$ cat src/rtl/hazard_forward_ctrl_pkg.sv
// Shared encodings for the forwarding/hazard controller: operand-select codes and stall FSM states.
// Optional WB-stage bypass is enabled by defining FWD_WB_BYPASS_EN.
package hazard_forward_ctrl_pkg;

  localparam int DEF_REG_AW   = 5;
  localparam int DEF_MEM_LAT  = 1;
  localparam int DEF_STALL_CW = 16;

  typedef enum logic [1:0] {
    FWD_REG    = 2'b00,
    FWD_MEM_WB = 2'b01,
    FWD_EX_MEM = 2'b10,
    FWD_WB     = 2'b11
  } fwd_sel_e;

  typedef enum logic {
    ST_RUN      = 1'b0,
    ST_MEM_WAIT = 1'b1
  } stall_state_e;

endpackage

$ cat src/rtl/hazard_forward_ctrl_if.sv
// Pipeline-side bundle for hazard_forward_ctrl: register ids and write enables in, selects/enables out.
// WB_regWrite/WB_rd exist only when FWD_WB_BYPASS_EN is defined.
interface hazard_forward_ctrl_if #(
  parameter int REG_AW   = 5,
  parameter int STALL_CW = 16
);
  logic [REG_AW-1:0]   IF_ID_rs;
  logic [REG_AW-1:0]   IF_ID_rt;
  logic [REG_AW-1:0]   ID_EX_rs;
  logic [REG_AW-1:0]   ID_EX_rt;
  logic                ID_EX_memRead;
  logic                EX_MEM_regWrite;
  logic [REG_AW-1:0]   EX_MEM_rd;
  logic                EX_MEM_memRead;
  logic                MEM_WB_regWrite;
  logic [REG_AW-1:0]   MEM_WB_rd;
`ifdef FWD_WB_BYPASS_EN
  logic                WB_regWrite;
  logic [REG_AW-1:0]   WB_rd;
`endif
  logic [1:0]          ForwardA;
  logic [1:0]          ForwardB;
  logic                pc_write;
  logic                IF_ID_write;
  logic                ID_EX_bubble;
  logic                mem_stall;
  logic [STALL_CW-1:0] stall_count;

  modport master (
    output IF_ID_rs, IF_ID_rt, ID_EX_rs, ID_EX_rt, ID_EX_memRead,
           EX_MEM_regWrite, EX_MEM_rd, EX_MEM_memRead, MEM_WB_regWrite, MEM_WB_rd,
`ifdef FWD_WB_BYPASS_EN
           WB_regWrite, WB_rd,
`endif
    input  ForwardA, ForwardB, pc_write, IF_ID_write, ID_EX_bubble, mem_stall, stall_count
  );

  modport slave (
    input  IF_ID_rs, IF_ID_rt, ID_EX_rs, ID_EX_rt, ID_EX_memRead,
           EX_MEM_regWrite, EX_MEM_rd, EX_MEM_memRead, MEM_WB_regWrite, MEM_WB_rd,
`ifdef FWD_WB_BYPASS_EN
           WB_regWrite, WB_rd,
`endif
    output ForwardA, ForwardB, pc_write, IF_ID_write, ID_EX_bubble, mem_stall, stall_count
  );
endinterface

$ cat src/rtl/hazard_forward_ctrl_fwd_select.sv
// Single-operand forwarding comparator: EX/MEM > MEM/WB > WB > register file; r0 never forwards.
module fwd_select
  import hazard_forward_ctrl_pkg::*;
#(
  parameter int REG_AW = 5
) (
  input  logic [REG_AW-1:0] src_reg,
  input  logic              ex_mem_we,
  input  logic [REG_AW-1:0] ex_mem_rd,
  input  logic              mem_wb_we,
  input  logic [REG_AW-1:0] mem_wb_rd,
  input  logic              wb_we,
  input  logic [REG_AW-1:0] wb_rd,
  output fwd_sel_e          sel
);

  logic hit_ex_mem, hit_mem_wb, hit_wb;

  assign hit_ex_mem = ex_mem_we && (ex_mem_rd != '0) && (ex_mem_rd == src_reg);
  assign hit_mem_wb = mem_wb_we && (mem_wb_rd != '0) && (mem_wb_rd == src_reg);
  assign hit_wb     = wb_we     && (wb_rd     != '0) && (wb_rd     == src_reg);

  always_comb begin
    sel = FWD_REG;
    if (hit_ex_mem)      sel = FWD_EX_MEM;
    else if (hit_mem_wb) sel = FWD_MEM_WB;
    else if (hit_wb)     sel = FWD_WB;
  end

endmodule

$ cat src/rtl/hazard_forward_ctrl.sv
// Forwarding selects, load-use bubble, multi-cycle memory stall FSM and saturating stall counter.
// Defining FWD_WB_BYPASS_EN adds the WB-stage bypass source (select 11).
module hazard_forward_ctrl
  import hazard_forward_ctrl_pkg::*;
#(
  parameter int REG_AW   = DEF_REG_AW,
  parameter int MEM_LAT  = DEF_MEM_LAT,
  parameter int STALL_CW = DEF_STALL_CW
) (
  input logic                  clk,
  input logic                  reset,
  hazard_forward_ctrl_if.slave bus
);

  localparam int                CNT_W       = $clog2(MEM_LAT + 1);
  localparam logic [CNT_W-1:0]  CNT_INIT    = CNT_W'((MEM_LAT > 1) ? (MEM_LAT - 2) : 0);
  localparam logic              MULTI_CYCLE = (MEM_LAT > 1);

  logic              wb_we;
  logic [REG_AW-1:0] wb_rd;
  fwd_sel_e          fwd_a, fwd_b;

`ifdef FWD_WB_BYPASS_EN
  assign wb_we = bus.WB_regWrite;
  assign wb_rd = bus.WB_rd;
`else
  assign wb_we = 1'b0;
  assign wb_rd = '0;
`endif

  fwd_select #(.REG_AW(REG_AW)) u_fwd_a (
    .src_reg   (bus.ID_EX_rs),
    .ex_mem_we (bus.EX_MEM_regWrite),
    .ex_mem_rd (bus.EX_MEM_rd),
    .mem_wb_we (bus.MEM_WB_regWrite),
    .mem_wb_rd (bus.MEM_WB_rd),
    .wb_we     (wb_we),
    .wb_rd     (wb_rd),
    .sel       (fwd_a)
  );

  fwd_select #(.REG_AW(REG_AW)) u_fwd_b (
    .src_reg   (bus.ID_EX_rt),
    .ex_mem_we (bus.EX_MEM_regWrite),
    .ex_mem_rd (bus.EX_MEM_rd),
    .mem_wb_we (bus.MEM_WB_regWrite),
    .mem_wb_rd (bus.MEM_WB_rd),
    .wb_we     (wb_we),
    .wb_rd     (wb_rd),
    .sel       (fwd_b)
  );

  assign bus.ForwardA = fwd_a;
  assign bus.ForwardB = fwd_b;

  stall_state_e        state, state_nxt;
  logic [CNT_W-1:0]    cnt, cnt_nxt;
  logic                mem_stall;
  logic                lu, lu_bubble;
  logic [STALL_CW-1:0] stall_cnt;

  always_ff @(posedge clk or posedge reset) begin
    if (reset) begin
      state <= ST_RUN;
      cnt   <= '0;
    end else begin
      state <= state_nxt;
      cnt   <= cnt_nxt;
    end
  end

  // Gating with reset keeps the enables in their run values while reset is held.
  always_comb begin
    state_nxt = state;
    cnt_nxt   = cnt;
    mem_stall = 1'b0;
    if (!reset) begin
      unique case (state)
        ST_RUN: begin
          mem_stall = bus.EX_MEM_memRead & MULTI_CYCLE;
          if (mem_stall) begin
            state_nxt = ST_MEM_WAIT;
            cnt_nxt   = CNT_INIT;
          end
        end
        ST_MEM_WAIT: begin
          mem_stall = (cnt != '0);
          if (cnt != '0) cnt_nxt = cnt - 1'b1;
          else           state_nxt = ST_RUN;
        end
        default: state_nxt = ST_RUN;
      endcase
    end
  end

  assign lu = bus.ID_EX_memRead && (bus.ID_EX_rt != '0) &&
              ((bus.ID_EX_rt == bus.IF_ID_rs) || (bus.ID_EX_rt == bus.IF_ID_rt));

  // A freeze dominates the bubble; a pending load-use is re-evaluated once the freeze lifts.
  assign lu_bubble = lu && !mem_stall && !reset;

  assign bus.pc_write     = !(mem_stall || lu_bubble);
  assign bus.IF_ID_write  = !(mem_stall || lu_bubble);
  assign bus.ID_EX_bubble = lu_bubble;
  assign bus.mem_stall    = mem_stall;

  always_ff @(posedge clk or posedge reset) begin
    if (reset)
      stall_cnt <= '0;
    else if ((mem_stall || lu_bubble) && (stall_cnt != '1))
      stall_cnt <= stall_cnt + 1'b1;
  end

  assign bus.stall_count = stall_cnt;

endmodule
$ cat src/flat_wrapper.sv
// flat-port wrapper written by rule: the top's interface ports become plain ports
module hazard_forward_ctrl_flat import hazard_forward_ctrl_pkg::*;
#(
  parameter int REG_AW   = DEF_REG_AW,
  parameter int MEM_LAT  = DEF_MEM_LAT,
  parameter int STALL_CW = DEF_STALL_CW
)
  (clk, reset, bus_IF_ID_rs, bus_IF_ID_rt, bus_ID_EX_rs, bus_ID_EX_rt, bus_ID_EX_memRead, bus_EX_MEM_regWrite, bus_EX_MEM_rd, bus_EX_MEM_memRead, bus_MEM_WB_regWrite, bus_MEM_WB_rd, bus_ForwardA, bus_ForwardB, bus_pc_write, bus_IF_ID_write, bus_ID_EX_bubble, bus_mem_stall, bus_stall_count);
  hazard_forward_ctrl_if #(.REG_AW(REG_AW), .STALL_CW(STALL_CW)) bus_i ();
  input logic clk;
  input logic reset;
  input wire logic [$bits(bus_i.IF_ID_rs)-1:0] bus_IF_ID_rs;
  input wire logic [$bits(bus_i.IF_ID_rt)-1:0] bus_IF_ID_rt;
  input wire logic [$bits(bus_i.ID_EX_rs)-1:0] bus_ID_EX_rs;
  input wire logic [$bits(bus_i.ID_EX_rt)-1:0] bus_ID_EX_rt;
  input wire logic [$bits(bus_i.ID_EX_memRead)-1:0] bus_ID_EX_memRead;
  input wire logic [$bits(bus_i.EX_MEM_regWrite)-1:0] bus_EX_MEM_regWrite;
  input wire logic [$bits(bus_i.EX_MEM_rd)-1:0] bus_EX_MEM_rd;
  input wire logic [$bits(bus_i.EX_MEM_memRead)-1:0] bus_EX_MEM_memRead;
  input wire logic [$bits(bus_i.MEM_WB_regWrite)-1:0] bus_MEM_WB_regWrite;
  input wire logic [$bits(bus_i.MEM_WB_rd)-1:0] bus_MEM_WB_rd;
  output wire logic [$bits(bus_i.ForwardA)-1:0] bus_ForwardA;
  output wire logic [$bits(bus_i.ForwardB)-1:0] bus_ForwardB;
  output wire logic [$bits(bus_i.pc_write)-1:0] bus_pc_write;
  output wire logic [$bits(bus_i.IF_ID_write)-1:0] bus_IF_ID_write;
  output wire logic [$bits(bus_i.ID_EX_bubble)-1:0] bus_ID_EX_bubble;
  output wire logic [$bits(bus_i.mem_stall)-1:0] bus_mem_stall;
  output wire logic [$bits(bus_i.stall_count)-1:0] bus_stall_count;
  assign bus_i.IF_ID_rs = bus_IF_ID_rs;
  assign bus_i.IF_ID_rt = bus_IF_ID_rt;
  assign bus_i.ID_EX_rs = bus_ID_EX_rs;
  assign bus_i.ID_EX_rt = bus_ID_EX_rt;
  assign bus_i.ID_EX_memRead = bus_ID_EX_memRead;
  assign bus_i.EX_MEM_regWrite = bus_EX_MEM_regWrite;
  assign bus_i.EX_MEM_rd = bus_EX_MEM_rd;
  assign bus_i.EX_MEM_memRead = bus_EX_MEM_memRead;
  assign bus_i.MEM_WB_regWrite = bus_MEM_WB_regWrite;
  assign bus_i.MEM_WB_rd = bus_MEM_WB_rd;
  assign bus_ForwardA = bus_i.ForwardA;
  assign bus_ForwardB = bus_i.ForwardB;
  assign bus_pc_write = bus_i.pc_write;
  assign bus_IF_ID_write = bus_i.IF_ID_write;
  assign bus_ID_EX_bubble = bus_i.ID_EX_bubble;
  assign bus_mem_stall = bus_i.mem_stall;
  assign bus_stall_count = bus_i.stall_count;
  hazard_forward_ctrl #(.REG_AW(REG_AW), .MEM_LAT(MEM_LAT), .STALL_CW(STALL_CW)) u_core (.clk(clk), .reset(reset), .bus(bus_i));
endmodule
$ cat config.mk
export PLATFORM = asap7
export DESIGN_NAME = hazard_forward_ctrl_flat
export DESIGN_NICKNAME = d
export VERILOG_FILES = /design/src/rtl/hazard_forward_ctrl_pkg.sv /design/src/rtl/hazard_forward_ctrl_if.sv /design/src/rtl/hazard_forward_ctrl_fwd_select.sv /design/src/rtl/hazard_forward_ctrl.sv /design/src/flat_wrapper.sv
export SDC_FILE = /design/constraint.sdc
export NUM_CORES = 1
export LEC_CHECK = 0
export ABC_AREA = 1
export BUFFER_PORTS_ARGS = -buffer_cell BUFx4_ASAP7_75t_R
export CORE_ASPECT_RATIO = 1.5
export CORE_MARGIN = 1.5
export CORE_UTILIZATION = 56
export CORNER = WC
export DETAILED_ROUTE_END_ITERATION = 12
export PLACE_DENSITY = 0.83
export SETUP_SLACK_MARGIN = 20.0
export SYNTH_ARGS = -nofsm -noshare
export SYNTH_HDL_FRONTEND = slang
export SYNTH_HIERARCHICAL = 1
export SYNTH_MINIMUM_KEEP_SIZE = 0
export SYNTH_SLANG_ARGS = --single-unit
$ cat constraint.sdc
# times in ps, capacitances in fF
create_clock -name clk -period 620 [get_ports clk]
set_clock_uncertainty 20 [all_clocks]
set_input_delay 124 -clock clk [delete_from_list [all_inputs] [get_ports clk]]
set_output_delay 124 -clock clk [all_outputs]
set_load 3 [all_outputs]
=== Word-level counts from Yosys, hierarchy flattened ===
Index checks and enable logic that the tools add are counted.

* $add $sub $neg: 2
* Equal/unequal tests: 7
* Muxes and demuxes: 10
* Bitwise logic cells: 2
* Reductions and logical operators: 20

{| class="wikitable"
|+ Operator list
! operator !! count
|-
| == test 5 bit || 6
|-
| adder 16 x 1 -> 16 bit (second input constant) || 1
|-
| != test 16 bit (second input constant) || 1
|-
| nonzero test 5 bit || 3
|-
| logical AND 1 bit || 11
|-
| 2-to-1 mux 1 bit || 6
|-
| 2-to-1 mux 2 bit || 2
|-
| case mux 1 bit (2 select lines) || 2
|-
| zero test 1 bit || 3
|-
| logical OR 1 bit || 2
|-
| inverter 1 bit || 2
|-
| AND reduction 2 bit || 1
|-
| subtractor 1 bit (second input constant) || 1
|}

* Flip-flop bits (word level): 18
* Input bits: 36
* Output and inout port bits: 24

=== Logic depth before layout (Yosys ltp) ===
* Word-level depth: 8
* Mapped depth: 9

=== Cells and area by module ===
Netlist, hierarchy kept.

{| class="wikitable"
|+ By module, submodules not included
! module !! times used !! cells each !! area each (µm²) !! sequential area each (µm²)
|-
| hazard_forward_ctrl || 1 || 159 || 21.462 || 6.065
|-
| fwd_select || 2 || 54 || 6.882 || 0.000
|}

=== Worst setup path before layout ===
Ideal clock, no wire load.

* Path type: input-to-output
* From: input reset
* To: output bus_pc_write
* Arrival: 416.8 ps
* Setup slack: 59.2 ps
* Stages: 8
* Cells stage by stage: INVx1 NAND2x1 INVx1 OAI21x1 INVx1 OAI21x1 BUFx12f BUFx2

* Longest elaborated chain between the ends: 6
* Elaborated cells between the ends (all ways): 7
* Classes of those cells: mux: 1; reduce/logical: 6

{| class="wikitable"
|+ RTL lines
! item !! RTL line !! text
|-
| from (decl) || flat_wrapper.sv:11 || <nowiki>input logic reset;</nowiki>
|-
| 2-to-1 mux 1 bit || hazard_forward_ctrl.sv:77 || <nowiki>if (!reset) begin</nowiki>
|-
| zero test 1 bit || hazard_forward_ctrl.sv:100 || <nowiki>assign lu_bubble = lu && !mem_stall && !reset;</nowiki>
|-
| logical AND 1 bit (2 in series) || hazard_forward_ctrl.sv:100 ||
|-
| logical OR 1 bit (*) || n/a ||
|-
| zero test 1 bit (*) || n/a ||
|-
| to (decl) || flat_wrapper.sv:24 || <nowiki>output wire logic [$bits(bus_i.pc_write)-1:0] bus_pc_write;</nowiki>
|}

Mark *: on every way between the ends. The rest lies on a longest branch, timed or not.

=== Final worst setup path ===
* From: input bus_ID_EX_rt[4]
* To: output bus_pc_write

* Longest elaborated chain between the ends: 7
* Elaborated cells between the ends (all ways): 10
* Classes of those cells: eq/ne: 2; reduce/logical: 8

{| class="wikitable"
|+ RTL lines
! item !! RTL line !! text
|-
| from (decl) || flat_wrapper.sv:15 || <nowiki>input wire logic [$bits(bus_i.ID_EX_rt)-1:0] bus_ID_EX_rt;</nowiki>
|-
| == test 5 bit / nonzero test 5 bit (equally long branches) || hazard_forward_ctrl.sv:97, hazard_forward_ctrl.sv:96 ||
|-
| logical OR 1 bit / logical AND 1 bit (equally long branches) || hazard_forward_ctrl.sv:97, hazard_forward_ctrl.sv:96 ||
|-
| logical AND 1 bit (*) || hazard_forward_ctrl.sv:96 || <nowiki>assign lu = bus.ID_EX_memRead && (bus.ID_EX_rt != '0) &&</nowiki>
|-
| logical AND 1 bit (*) (2 in series) || hazard_forward_ctrl.sv:100 ||
|-
| logical OR 1 bit (*) || hazard_forward_ctrl.sv:102 || <nowiki>assign bus.pc_write = !(mem_stall || lu_bubble);</nowiki>
|-
| zero test 1 bit (*) || hazard_forward_ctrl.sv:102 ||
|}

Marks and branches as above.

==> results <==
- The run finished with clean final reports.
- In the routed layout, each cell is associated on average with a via count of 5.44.
- The post-place setup slack is roughly 85 ps.
- The deepest clock path buffer count is 2.
- The actual slew at the worst max-slew pin is roughly 110 ps.
- The net count of the finished layout is slightly below 400.
- Gates resized during post-CTS repair numbered 0.
- In this run the number of H-tree levels came out at 1.
- Summed over all nets, wire length on M3 after detailed routing comes to between 300 and 400 µm.
- Entering global routing, the biggest net connects 17 pins.
- The CTS buffer count is 3.
- The worst endpoint data arrival time is approximately 390 ps.
- In the final layout, the share of cells above drive strength 1 is 0.409.
- Measured against its own limit, the worst slew margin works out to 0.660.
- The wire-length estimate of the detail-placed layout is about 560 µm.
- The areal power density over the cells is a little under 2000 nW/µm².
- In this run the worst path has a maximum fanout of 8.
- The share of the synthesized area in the top cell type is 0.172.
- The count of final setup violators is 0.
- The global-route wire length before repair is ~1100 µm.
- For this run, design rule violations remaining after detail routing come to 0.
- Counting instances, the worst hold path has a depth of 1.
- Dividing the detail-routed wire length by the instance count gives between 1 and 1.5 µm.
- The clock sink total is 16.
- The floorplan has 35 rows.
- Buffers added to address setup during post-CTS repair amount to 0.
- Setup repair after global routing left no endpoint under its margin.
- In the final timing run, aggregate negative setup slack is 0 ps.
- The completed layout was analyzed and its total power is ~85 µW.
- TritonCTS built the clock tree.
- The dominant synthesized flop cell is DFFASRHQNx1.
- The congestion estimate from routability-driven global placement came to 0.552.
- The clock transition at the registers of the reported paths is roughly 46 ps.
- The die covers approximately 120 µm².
- The number of synthesized register bits is 16.
- The tree is rooted in a BUFx2.
- The max-capacitance violation count is 0.
- The worst hold path begins at u_core/bus.stall_count[15].
- The post-synth design cell area is between 30 and 40 µm².
- The number of buffers inserted for hold repair after clock tree synthesis is 0.
- The boundary pin count is 60.
- Counting flops with an async set or reset pin after synthesis yields a share of 1.00.
- The M4 layer wire length in the routed design is 44 µm.
- Of the available clock period, the critical path in the final layout requires 0.855.
- The post-detailed-placement cell area is between 40 and 50 µm².
- STA classifies the critical path startpoint as a primary input.
- The netlist uses 27 different library cells.
- The internal reg-to-reg setup slack is 159 ps.
- The cell depth of the worst flop-to-flop path is 8.
- For this configuration, the core starts out at a cell density of 0.580.
- The final worst slack is about 90 ps.
- The number of flip-flops under the largest register name is 16.
- Once layout is done, the placed cells without fillers occupy 43.9 µm².
- The critical path endpoint category is an output pin.
- The Yosys step of the flow raised 35 warnings.
- The worst-case IR drop observed on VDD is approximately 0.66 mV.
- The number of global-route vias before repair is 2,515.
- In this run the critical register-to-register path is captured at u_core/bus.stall_count[4].
- For this block, the initial DRC count from the detailed router was 14.
- The worst-case hold path end point is u_core/bus.stall_count[15].
- The number of max-slew violations in the final report is 0.
- The core region is slightly above 60 µm².
- The number of antenna diodes in the final layout is 0.
- The M2 routed wirelength after detailed routing is approximately 190 µm.
- The clock latency on the worst-skew pair is roughly 66 ps.
- The total grt overflow is 0.
- The final count of hold timing violations was 0.
- The instance count of the mapped netlist is about 270.
- The worst register-to-register path begins at u_core/bus.stall_count[0].
- For the worst setup path, the data required time is 476 ps.
- The count of TritonRoute iterations in the first routing pass is 2.
- The class of the worst hold path is reg -> reg.
- The clock period minus final worst setup slack is 530 ps.
- The overall routed net length is approximately 630 µm.
- The die is ~13 µm tall.
- The via count is between 2,000 and 2,500.
- DFFASRHQNx1 takes more of the synthesized area than any other cell.
- Static timing analysis puts the maximum clock frequency at roughly 1.9 GHz.
- Summed over all cells, the static leakage comes to ~0.51 µW.
- The number of nets still failing antenna checks after routing is 0.
- The synthesized area divided by synthesized cell count is around 0.13 µm².
- The overall track demand over capacity in global routing is 0.0674.
- The number of input and output port buffers inserted is 57.
- After synthesis, the cell types taking the most area are DFFASRHQNx1 17%, XOR2x2 13%, OAI21x1 10%, NOR2x1 9.4%, XNOR2x2 9.1%.
- The horizontal extent of the die is about 9.5 µm.
- The share of the Yosys chip area taken by registers is 0.172.
- The setup path with the least slack is of type in -> out.
- The critical path starts at bus_ID_EX_rt[4].
- The layout overhead on the synthesized area is 24.6%.
- Counting tap cells, the placed design contains a total of 425 instances.
- The count of placed standard cells in the final layout, fillers left out is 429.
- Fill cells in the final layout number 344.
worst max-delay path, stage by stage:
cell	delay, ps
BUFx4	48
XNOR2x2	68
NAND2x1	26
NOR3x1	23
OAI21x1	39
BUFx4	55
final cells by class:
cell class,instances,area [µm²],area share
Clock buffer,4,0.394,0.00897
Inverter,34,1.78,0.0405
Multi-Input combinational cell,208,26.0,0.591
Sequential cell,16,6.07,0.138
Tap cell,70,2.04,0.0465
Tie cell,37,1.62,0.0369
Timing Repair Buffer,60,6.04,0.138
where the power goes:
group          switching [µW]  leakage, µW  internal, µW  total (µW)
sequential               3.61       0.0316          18.3        21.9
clock                    7.76      0.00613          8.12        15.9
combinational            23.2        0.473          23.5        47.2
total                    34.6        0.511          49.9        85.0
worst max path at each step:
stage,to,slack (ps),cells past startpoint
after CTS,bus_pc_write,85,6
final,bus_pc_write,90,6
after detailed placement,bus_pc_write,85,6
after global placement,bus_IF_ID_write,88,6
after global routing,bus_IF_ID_write,77,7
after floorplan,bus_pc_write,59,8
layer usage:
layer,GRT usage,vias up,share of wire
M7,0,-,0
M3,0.158,98,0.56
M2,0.115,1221,0.30
M4,0.0178,32,0.070
M6,0,2,0
M5,0.0334,2,0.069
M1,-,977,-
synthesized netlist by cell type, types with 2 or more instances:
library cell  instances
NOR2x1               38
AOI21x1              15
XOR2x2               29
INVx2                 2
DFFASRHQNx1          16
OAI21x1              31
BUFx2                 2
NAND2x2               5
NAND3x2               2
XNOR2x2              20
AND2x2               15
NAND2x1              15
XNOR2x1               2
BUFx12f               4
INVx1                29
AND3x1                5
INVx8                 2
NAND3x1              13
NOR2x2                6
NOR3x1                9
layout by cell type (no fill, tap or decap), drive strengths merged, types with 16 or more instances in the layout:
cell,count
XNOR2,22
INV,34
BUF,64
XOR2,29
OAI21,31
NOR2,44
NAND2,20
TIELO,21
DFFASRHQN,16
TIEHI,16
cell families (layout without fill, tap and decap cells):
family	Yosys count	after routing	synth area share
other cells	2	37	0.00248
simple gates	111	111	0.351
flops	16	16	0.172
xor+xnor	51	51	0.233
buf+inv	41	98	0.0886
compound gates	46	46	0.152
through the flow:
stage | hold WS (ps) | util
after floorplan | 64.4 | -
after global placement | 69.4 | 0.716
after detailed placement | 70.2 | 0.716
after CTS | 69.4 | 0.723
after global routing | 72.5 | 0.723
final | 68.7 | 0.723
(Power assumes the default switching activity.)
